### src/rtl/blake_pkg.sv
// Shared types, default schedule constants and counter width helper for the
// BLAKE round sequencer.
package blake_pkg;

  typedef enum logic [2:0] {
    ST_IDLE,
    ST_INIT,
    ST_ROUND,
    ST_FINAL,
    ST_DONE
  } state_t;

  localparam int DEF_NUM_ROUNDS      = 16;
  localparam int DEF_STEPS_PER_ROUND = 4;
  localparam int DEF_SIGMA_PERIOD    = 10;

  // Counter width for a modulus n; a modulus of 1 still gets one (constant-0) bit.
  function automatic int cnt_w(input int n);
    return (n > 1) ? $clog2(n) : 1;
  endfunction

endpackage

### src/rtl/blake_wrap_counter.sv
// Modulo-MOD counter with synchronous clear (priority over enable) and a
// wrap flag decoded from the count register.
module blake_wrap_counter
  import blake_pkg::*;
#(
  parameter int MOD = 4,
  parameter int W   = cnt_w(MOD)
) (
  input  logic         clk,
  input  logic         rstb,
  input  logic         en,
  input  logic         clr,
  output logic [W-1:0] value,
  output logic         wrap
);

  logic [W-1:0] cnt_q, cnt_d;

  assign wrap  = (cnt_q == W'(MOD - 1));
  assign value = cnt_q;

  always_comb begin
    cnt_d = cnt_q;
    if (clr)     cnt_d = '0;
    else if (en) cnt_d = wrap ? '0 : cnt_q + 1'b1;
  end

  always_ff @(posedge clk or negedge rstb) begin
    if (!rstb) cnt_q <= '0;
    else       cnt_q <= cnt_d;
  end

endmodule

### src/rtl/blake_round_sequencer.sv
// Control sequencer for a BLAKE compression: IDLE/INIT/ROUND/FINAL/DONE with
// step, round and sigma counters. Define BLAKE_SEQ_ABORT_EN to add abort/aborted.
module blake_round_sequencer
  import blake_pkg::*;
#(
  parameter int NUM_ROUNDS      = DEF_NUM_ROUNDS,
  parameter int STEPS_PER_ROUND = DEF_STEPS_PER_ROUND,
  parameter int SIGMA_PERIOD    = DEF_SIGMA_PERIOD,
  localparam int RW = cnt_w(NUM_ROUNDS),
  localparam int SW = cnt_w(STEPS_PER_ROUND)
) (
  input  logic          clk,
  input  logic          rstb,
  input  logic          ena,
  input  logic          last_block,
  output logic          ready,
  output logic          busy,
  output logic          init_round,
  output logic          round_ing,
  output logic          step_en,
  output logic [RW-1:0] round_idx,
  output logic [SW-1:0] step_idx,
  output logic [3:0]    sigma_idx,
  output logic          last_step,
  output logic          final_en,
  output logic          done,
  output logic          digest_valid
`ifdef BLAKE_SEQ_ABORT_EN
  ,
  input  logic          abort,
  output logic          aborted
`endif
);

  state_t state_q, state_d;
  logic   lb_q, lb_d;
  logic   abort_hit;
  logic   in_round, cnt_clr, step_wrap, round_wrap, sigma_wrap;

  assign in_round = (state_q == ST_ROUND);

`ifdef BLAKE_SEQ_ABORT_EN
  logic aborted_q, aborted_d;
  assign abort_hit = abort && (state_q inside {ST_INIT, ST_ROUND, ST_FINAL});
  assign aborted_d = abort_hit;
  assign aborted   = aborted_q;

  always_ff @(posedge clk or negedge rstb) begin
    if (!rstb) aborted_q <= 1'b0;
    else       aborted_q <= aborted_d;
  end
`else
  assign abort_hit = 1'b0;
`endif

  // Counters only run in ROUND; every other state (and an abort) holds them at zero.
  assign cnt_clr = !in_round || abort_hit;

  blake_wrap_counter #(.MOD(STEPS_PER_ROUND), .W(SW)) u_step (
    .clk(clk), .rstb(rstb), .en(in_round), .clr(cnt_clr),
    .value(step_idx), .wrap(step_wrap)
  );

  blake_wrap_counter #(.MOD(NUM_ROUNDS), .W(RW)) u_round (
    .clk(clk), .rstb(rstb), .en(in_round && step_wrap), .clr(cnt_clr),
    .value(round_idx), .wrap(round_wrap)
  );

  blake_wrap_counter #(.MOD(SIGMA_PERIOD), .W(4)) u_sigma (
    .clk(clk), .rstb(rstb), .en(in_round && step_wrap), .clr(cnt_clr),
    .value(sigma_idx), .wrap(sigma_wrap)
  );

  always_ff @(posedge clk or negedge rstb) begin
    if (!rstb) begin
      state_q <= ST_IDLE;
      lb_q    <= 1'b0;
    end else begin
      state_q <= state_d;
      lb_q    <= lb_d;
    end
  end

  always_comb begin
    state_d = state_q;
    lb_d    = lb_q;
    unique case (state_q)
      ST_IDLE: if (ena) begin
        state_d = ST_INIT;
        lb_d    = last_block;
      end
      ST_INIT:  state_d = ST_ROUND;
      ST_ROUND: if (step_wrap && round_wrap) state_d = ST_FINAL;
      ST_FINAL: state_d = ST_DONE;
      ST_DONE:  state_d = ST_IDLE;
      default:  state_d = ST_IDLE;
    endcase
    if (abort_hit) state_d = ST_IDLE;
  end

  always_comb begin
    ready        = (state_q == ST_IDLE);
    busy         = !ready;
    init_round   = (state_q == ST_INIT);
    round_ing    = in_round;
    step_en      = in_round;
    last_step    = in_round && step_wrap && round_wrap;
    final_en     = (state_q == ST_FINAL);
    done         = (state_q == ST_DONE);
    digest_valid = (state_q == ST_DONE) && lb_q;
  end

  logic unused_ok;
  assign unused_ok = sigma_wrap;

endmodule
### config.mk
export PLATFORM = ihp-sg13g2
export DESIGN_NAME = blake_round_sequencer
export DESIGN_NICKNAME = d
export VERILOG_FILES = /design/src/rtl/blake_pkg.sv /design/src/rtl/blake_wrap_counter.sv /design/src/rtl/blake_round_sequencer.sv
export SDC_FILE = /design/constraint.sdc
export NUM_CORES = 1
export LEC_CHECK = 0
export ABC_AREA = 0
export BUFFER_PORTS_ARGS = -buffer_cell sg13g2_buf_2
export CORE_AREA = 20 20 83 86
export CTS_CLUSTER_DIAMETER = 50
export DETAILED_ROUTE_END_ITERATION = 10
export DIE_AREA = 0 0 103 106
export PLACE_DENSITY = 0.63
export RECOVER_POWER = 50
export SETUP_SLACK_MARGIN = 0.15
export SLEW_MARGIN = 5
export SYNTH_ARGS = -nofsm -noshare
export SYNTH_HDL_FRONTEND = slang
export SYNTH_HIERARCHICAL = 1
export SYNTH_SLANG_ARGS = --single-unit
### constraint.sdc
create_clock -name clk -period 1.45 [get_ports clk]
set_input_delay 0 -clock clk [delete_from_list [all_inputs] [get_ports clk]]
set_output_delay 0 -clock clk [all_outputs]
set_load 0.05 [all_outputs]
Word-level counts from Yosys, hierarchy flattened
Cells that the tools add are included.
Cells by class
  eq/ne operators: 10
  reduce and logical (&&, ||, !) cells: 8
  multiplexer cells: 11
  add/subtract/negate cells: 3
Operator list (count)
  4-bit two-way mux: 6
  3-bit one-hot mux with 4 select lines: 1
  4-bit by 1-bit adder with 4-bit output (second input constant): 2
  4-bit == test (second input constant): 2
  3-bit by 2-bit == test with 1-bit output (second input constant): 2
  3-bit two-way mux: 2
  1-bit logical AND: 4
  2-bit two-way mux: 2
  2-bit by 1-bit != test with 1-bit output (second input constant): 2
  2-bit AND reduction: 2
  3-bit by 1-bit == test with 1-bit output (second input constant): 1
  3-bit == test (second input constant): 1
  3-bit zero test: 1
  2-bit by 1-bit adder with 2-bit output (second input constant): 1
  2-bit == test (second input constant): 1
  2-bit != test (second input constant): 1
  1-bit zero test: 1
Word-level totals
  bits in registers: 14
  word-level logic and storage cells: 37

Depth between registers and ports, before layout
Gate-level depths: netlist of run 1.
  depth in word-level cells: 4
  gate-level depth with buffers: 7
  mapped depth without buffers: 7

Cells and area by module
Netlist of run 1, hierarchy kept.
By module, submodules not included
  blake_round_sequencer: area each 426.4 sq um, cells each 28, sequential area each 196.0 sq um, times used 1
  blake_wrap_counter (u_sigma): area each 397.4 sq um, cells each 24, sequential area each 196.0 sq um, times used 1
  blake_wrap_counter (u_round): area each 324.8 sq um, cells each 16, sequential area each 196.0 sq um, times used 1
  blake_wrap_counter (u_step): area each 174.2 sq um, cells each 9, sequential area each 98.0 sq um, times used 1

Worst setup path after synthesis of run 1
OpenSTA, ideal clock, no wires.
  path kind: flip-flop to flip-flop
  start: reg state_q[0]
  end: reg u_round.cnt_q[3] (netlist: u_round/value[3])
  data required time: 1.326 ns
  setup time: 0.124 ns
  clock period less this slack: 1.396 ns
  cell stages (with the launch flop): 8
  slack: 0.054 ns
  arrival: 1.272 ns
  path buffers: 0
  cells stage by stage: dfrbpq_1 > nor2_2 > nand2_2 > inv_1 > and2_1 > nand4_1 > xor2_1 > nor2_1
Between the ends
  longest elaborated chain between the ends: 3
RTL lines
  from (decl): line blake_round_sequencer.sv:35  | state_t state_q, state_d;
  from (signal assigned): line blake_round_sequencer.sv:79  | state_q <= state_d;
  3-bit by 2-bit == test with 1-bit output *: line blake_round_sequencer.sv:40  | assign in_round = (state_q == ST_ROUND);
  named net round_ing: line blake_round_sequencer.sv:19  | output logic round_ing,
  1-bit logical AND: line blake_round_sequencer.sv:65  | .clk(clk), .rstb(rstb), .en(in_round && step_wrap), .clr(cnt_clr),
  2-bit by 1-bit != test with 1-bit output (no line)
  to (signal assigned): line blake_wrap_counter.sv:30  | else cnt_q <= cnt_d;
  to (decl): line blake_wrap_counter.sv:17  | logic [W-1:0] cnt_q, cnt_d;
Mark *: on every way through the listed nets, which the timed path passes. The rest lies on a longest branch.
A chain may end at the register's enable or synchronous reset.

Worst setup path in the final report of run 1
  start: reg state_q[0]
  end: reg u_round.cnt_q[3] (netlist: u_round/value[3])
Between the ends
  longest elaborated chain between the ends: 3
RTL lines (line)
  3-bit by 2-bit == test with 1-bit output *: blake_round_sequencer.sv:40
  1-bit logical AND: blake_round_sequencer.sv:65
  2-bit by 1-bit != test with 1-bit output (no line)
Mark *: on every way between the ends. The rest lies on a longest branch, timed or not.

==> results.toml, run 1 <==
[timing]
drv_fanout = 0
worst_pin_slew_ps = 230
grt_setup_unrepaired = "no"
setup_viol = 0
finalHoldViolations = 0
setup_tns_ps = 0
finClkSkew_ps = 0.714
setup_slack_ps = 319
slew_viol_final = 0
timing.slew.headroom = 0.908
period_needed_ps = 1130
fin_crit_sh = 0.780
max_freq_ghz = 0.884

[route]
wl_metal3_um = 1200
drt_wl_total_um = 2500
dr.pass1.iters = 4
wl_metal2_um = 1300
vias = 583
drtIter0Drc = 9
wl_per_cell_um = 23.6
ant_nets = 0
post_drt_via_cell_ratio = 5.50
dr_wl_metal4_um = 0
drc = 0

[setup_path]
critPathMaxFanout = 8
r2r_setup_slack_ps = 320
cp_top_family = "simple AND/OR/NAND/NOR gates"
cpPeakStageDelay_ps = 230
cp.buffers_inverters = 1
critPathSlowestCell = "dfrbpq_1"
crit_path_start_kind = "flip-flop"
cp.arrival_ps = 1190
end_kind = "flip-flop"
cp_cell_sequence = "nor2_2 > nand2_2 > inv_2 > and2_2 > nand4_1 > xor2_1 > nor2_1"
path_class = "flip-flop to flip-flop"
worstPathRequired_ps = 1510

[clock_tree]
clockBufferDepth = 2
root_buffer = "buf_2"
cts_sinks = 14
tritoncts = "done"
cts-htree-levels = 1
cts.clk_slew.worst_paths_ps = 80
cts_inserted_buffers = 3
clock_latency_ps = 170

[power]
p_per_area_nw_per_um2 = 400
peakVddDrop_mv = 2.11
power_mw = 0.629
p_leak_nw = 144

[logic_synthesis]
yosys_warnings = 6
syn_inst = 75
netlist_area_um2 = 1300
synth_fp_nets = 79
syn_avg_cell_area_um2 = 17.4

[global_routing]
grt_overflow = 0
track_usage = 0.0328
antenna_found_initial = 0
grt_max_degree = 9
grt_pass1_vias = 600
grt_pass1_wl_um = 3830

[place]
pre_cts_ws_ps = 229
portBuffers = 22
gp_congestion = 0.537
hpwlAfterDp_um = 2000

[die]
initial_core_util = 0.346
fp.dieArea_um2 = 10900
tap_cells = 0
die_h_um = 106
rows = 16
die_w_um = 103
ioPinCount = 23
coreArea_um2 = 3770

[finish]
syn2layout_area_growth_pct = 20.4
layout-drive-gt1-share = 0.217
num-fill-cells = 236
diodes = 0
nets = 112

[hold_path]
hold_class = "primary input to async pin"

[flow_run]
maxCapViolations = 0

[outcome]
status = "completed"
[metal layers]
| metal | part of all wire | global-route usage | up-vias |
|---|---|---|---|
| Metal3 | 0.48 | 0.0579 | 0 |
| Metal2 | 0.52 | 0.0759 | 267 |
| Metal1 | - | - | 316 |
| Metal5 | 0 | 0 | - |
| Metal4 | 0 | 0 | 0 |
[placed cells by master (no fill, tap or decap), types with 2 or more instances in the layout]
cell / instances
buf_1: 16
buf_2: 15
dfrbpq_1: 14
nor2_1: 9
nor2b_1: 6
and2_1: 5
xnor2_1: 4
xor2_1: 4
nand2_2: 3
nand2b_1: 3
inv_1: 3
nand3_1: 3
mux2_1: 2
a21oi_1: 2
dlygate4sd3_1: 2
nand2_1: 2
o21ai_1: 2
[through the flow]
step / instances / area, um2 / utilization / hold WS (ps)
after global placement: 98 / 1510 / 0.399 / 186
after detailed placement: 98 / 1510 / 0.399 / 194
after CTS: 102 / 1550 / 0.411 / 1.32
after floorplan: 75 / 1310 / - / 97.0
after global routing: 106 / 1570 / 0.416 / 152
final: 106 / 1570 / 0.416 / 142
[final timing paths]
| check | start | end | cells past startpoint |
|---|---|---|---|
| max in group asynchronous | rstb | lb_q | 2 |
| worst min-delay path | rstb | u_sigma/value[0] | 1 |
| worst min register to register | state_q[2] | state_q[1] | 1 |
| min in group clk | state_q[2] | state_q[1] | 1 |
| worst max-delay path | state_q[0] | u_round/value[3] | 7 |
| worst max register to register | state_q[0] | u_round/value[3] | 7 |
[flip-flops by register name, summed over array words and instances, names as in the netlist]
| name | flops |
|---|---|
| state_q | 3 |
| u_round/value | 4 |
| u_sigma/value | 4 |
| lb_q | 1 |
| u_step/value | 2 |
[power by group]
| part | switching (mW) | internal, mW | total [mW] |
|---|---|---|---|
| clock network | 0.0757 | 0.0418 | 0.118 |
| logic | 0.00618 | 0.00505 | 0.0112 |
| registers | 0 | 0.500 | 0.500 |
[area by class of cell]
class	instances	area, um2	share of cell area
clock buffer	3	27.2	0.0173
inverter	4	23.6	0.0150
multi-input combinational	55	577	0.367
sequential	14	686	0.436
timing repair buffer	30	258	0.164
[what timing repair did]
item,in CTS,in global routing
hold buffers,1,1
gates resized for setup,0,1
endpoints found under the setup margin,0,5
setup buffers,0,3
endpoints found under the hold margin,1,1
Note: power is estimated with default switching activity, not from simulation.
==> inputs of run 2 (changes only) <==
==> constraint.sdc (replaced) <==
create_clock -name clk -period 1.1 [get_ports clk]
set_input_delay 0 -clock clk [delete_from_list [all_inputs] [get_ports clk]]
set_output_delay 0 -clock clk [all_outputs]
set_load 0.05 [all_outputs]
==> results.toml, run 2 (synthesis gave the netlist of run 1 again) <==
[outcome]
status = "completed"

[die]
fp.dieArea_um2 = 10900
coreArea_um2 = 3770
die_w_um = 103
initial_core_util = 0.346
tap_cells = 0
ioPinCount = 23
rows = 16
die_h_um = 106

[setup_path]
crit_cells = 8
critPathMaxFanout = 7
r2r_setup_slack_ps = 130
critPathSlowestCell = "dfrbpq_2"
end_kind = "flip-flop"
cp_cell_sequence = "nor2_2 > nand2_2 > inv_4 > and2_2 > buf_1 > and2_1 > a21oi_2 > o21ai_1"
cpPeakStageDelay_ps = 210
cp.buffers_inverters = 2
crit_path_end = "u_sigma/value[3]"
r2r.worst_path.cells = 8
reg2reg_from = "state_q[2]"
path_class = "flip-flop to flip-flop"
r2r_end = "u_sigma/value[3]"
crit_start = "state_q[2]"
crit_path_start_kind = "flip-flop"
cp.arrival_ps = 1020
cp_top_family = "simple AND/OR/NAND/NOR gates"
worstPathRequired_ps = 1150

[power]
power_frac_seq = 0.800
switching_share = 0.127
internal-power_mw = 0.720
p_switching_mw = 0.105
p_per_area_nw_per_um2 = 464
comb_power_share = 0.015
clkPwrFrac = 0.185
p_leak_nw = 134
peakVddDrop_mv = 3.03

[global_routing]
grt_pass1_wl_um = 3980
track_usage = 0.0342
grt_max_degree = 9
antenna_found_initial = 0
grt_overflow = 0
grt_pass1_vias = 637

[timing]
slew_viol_final = 0
max_freq_ghz = 1.04
setup_viol = 0
finClkSkew_ps = 3.87
period_needed_ps = 966
grt_setup_unrepaired = "yes"
worst_pin_slew_ps = 228
timing.slew.headroom = 0.909
finalHoldViolations = 0
drv_fanout = 0
fin_crit_sh = 0.878
setup_slack_ps = 134

[finish]
regArea_um2 = 693
nets = 123
finalCoreUtilization = 0.472
num-fill-cells = 233
diodes = 0
final_common_cell = "buf_1"
layout-drive-gt1-share = 0.325
multiInputGateArea_um2 = 606
fin_cells = 117
syn2layout_area_growth_pct = 36.4
layout_common_cells = "buf_1 (24), buf_2 (11), dfrbpq_1 (10)"

[route]
drt_wl_total_um = 2700
vias = 618
dr.pass1.iters = 4
drtIter0Drc = 46
dr_wl_metal4_um = 40
wl_metal3_um = 1160
ant_nets = 0
drc = 0
wl_metal2_um = 1510
post_drt_via_cell_ratio = 5.28
wl_per_cell_um = 23.1
maxUsedRoutingLayer = "Metal4"

[clock_tree]
cts_inserted_buffers = 3
clock_latency_ps = 170
cts-htree-levels = 1
cts_sinks = 14
cts.clk_slew.worst_paths_ps = 80
tritoncts = "done"
clockBufferDepth = 2
root_buffer = "buf_2"

[hold_path]
hold_class = "primary input to flip-flop"

[place]
gp_congestion = 0.504
dp_cells = 99
portBuffers = 22
pre_cts_ws_ps = 74.9
hpwlAfterDp_um = 1880

[flow_run]
maxCapViolations = 0
==> run 2: cell types whose count changed in the layout (fill, tap and decap cells not counted), sizes merged <==
| cell | change |
|---|---|
| dlygate4sd3 | -1 |
| buf | +12 |
==> run 2: per-layer routing <==
metal | up-vias | global-route usage
Metal5 | - | 0
Metal4 | 0 | 0
Metal3 | 4 | 0.0520
Metal2 | 277 | 0.0906
Metal1 | 337 | -
==> run 2: area by class of cell <==
class,count,share of cell area
flip-flops and latches,14,0.389
multi-input cells,55,0.340
repair buffers,41,0.239
inverters,4,0.0163
clock buffers,3,0.0153
==> run 2: stage by stage <==
| step | hold WS, ps | area, um2 | power, mW | TNS [ps] |
|---|---|---|---|---|
| after floorplan | 97.0 | 1320 | 0.675 | -135 |
| after global placement | 190 | 1530 | 0.685 | 0 |
| after detailed placement | 189 | 1530 | 0.685 | 0 |
| after CTS | 18.9 | 1670 | 0.828 | 0 |
| after global routing | 8.12 | 1780 | 0.844 | 0 |
| final | 21.6 | 1780 | 0.826 | 0 |
==> run 2: worst reg2reg max path, delay by kind of cell (launching register included) <==
family,cells,stage delay (ps)
flops,1,210
simple gates,4,390
buf+inv,2,110
compound gates,2,130
==> run 2: worst min-delay path by stage <==
stage               cells past startpoint  slack [ps]          to       start
floorplan                               0         100        lb_q        rstb
global placement                        3         190  state_q[0]         ena
detailed placement                      3         190  state_q[0]         ena
CTS                                     2          20        lb_q  last_block
global route                            2           8        lb_q  last_block
finish                                  2          20        lb_q  last_block
==> run 2: what timing repair did <==
item	in CTS	in global routing
hold buffers	1	0
pin swaps	3	5
setup buffers	11	3
hold endpoints to repair	1	0
setup endpoints to repair	7	15
gates resized for setup	4	21
==> run 2: power groups by stage <==
stage | registers, mW | clock network (mW) | logic [mW]
final | 0.661 | 0.152 | 0.0126
after global routing | 0.658 | 0.172 | 0.0139
after CTS | 0.660 | 0.155 | 0.0131
after detailed placement | 0.674 | 0 | 0.0109
after global placement | 0.674 | 0 | 0.0111
after floorplan | 0.675 | 0 | 0.00000821
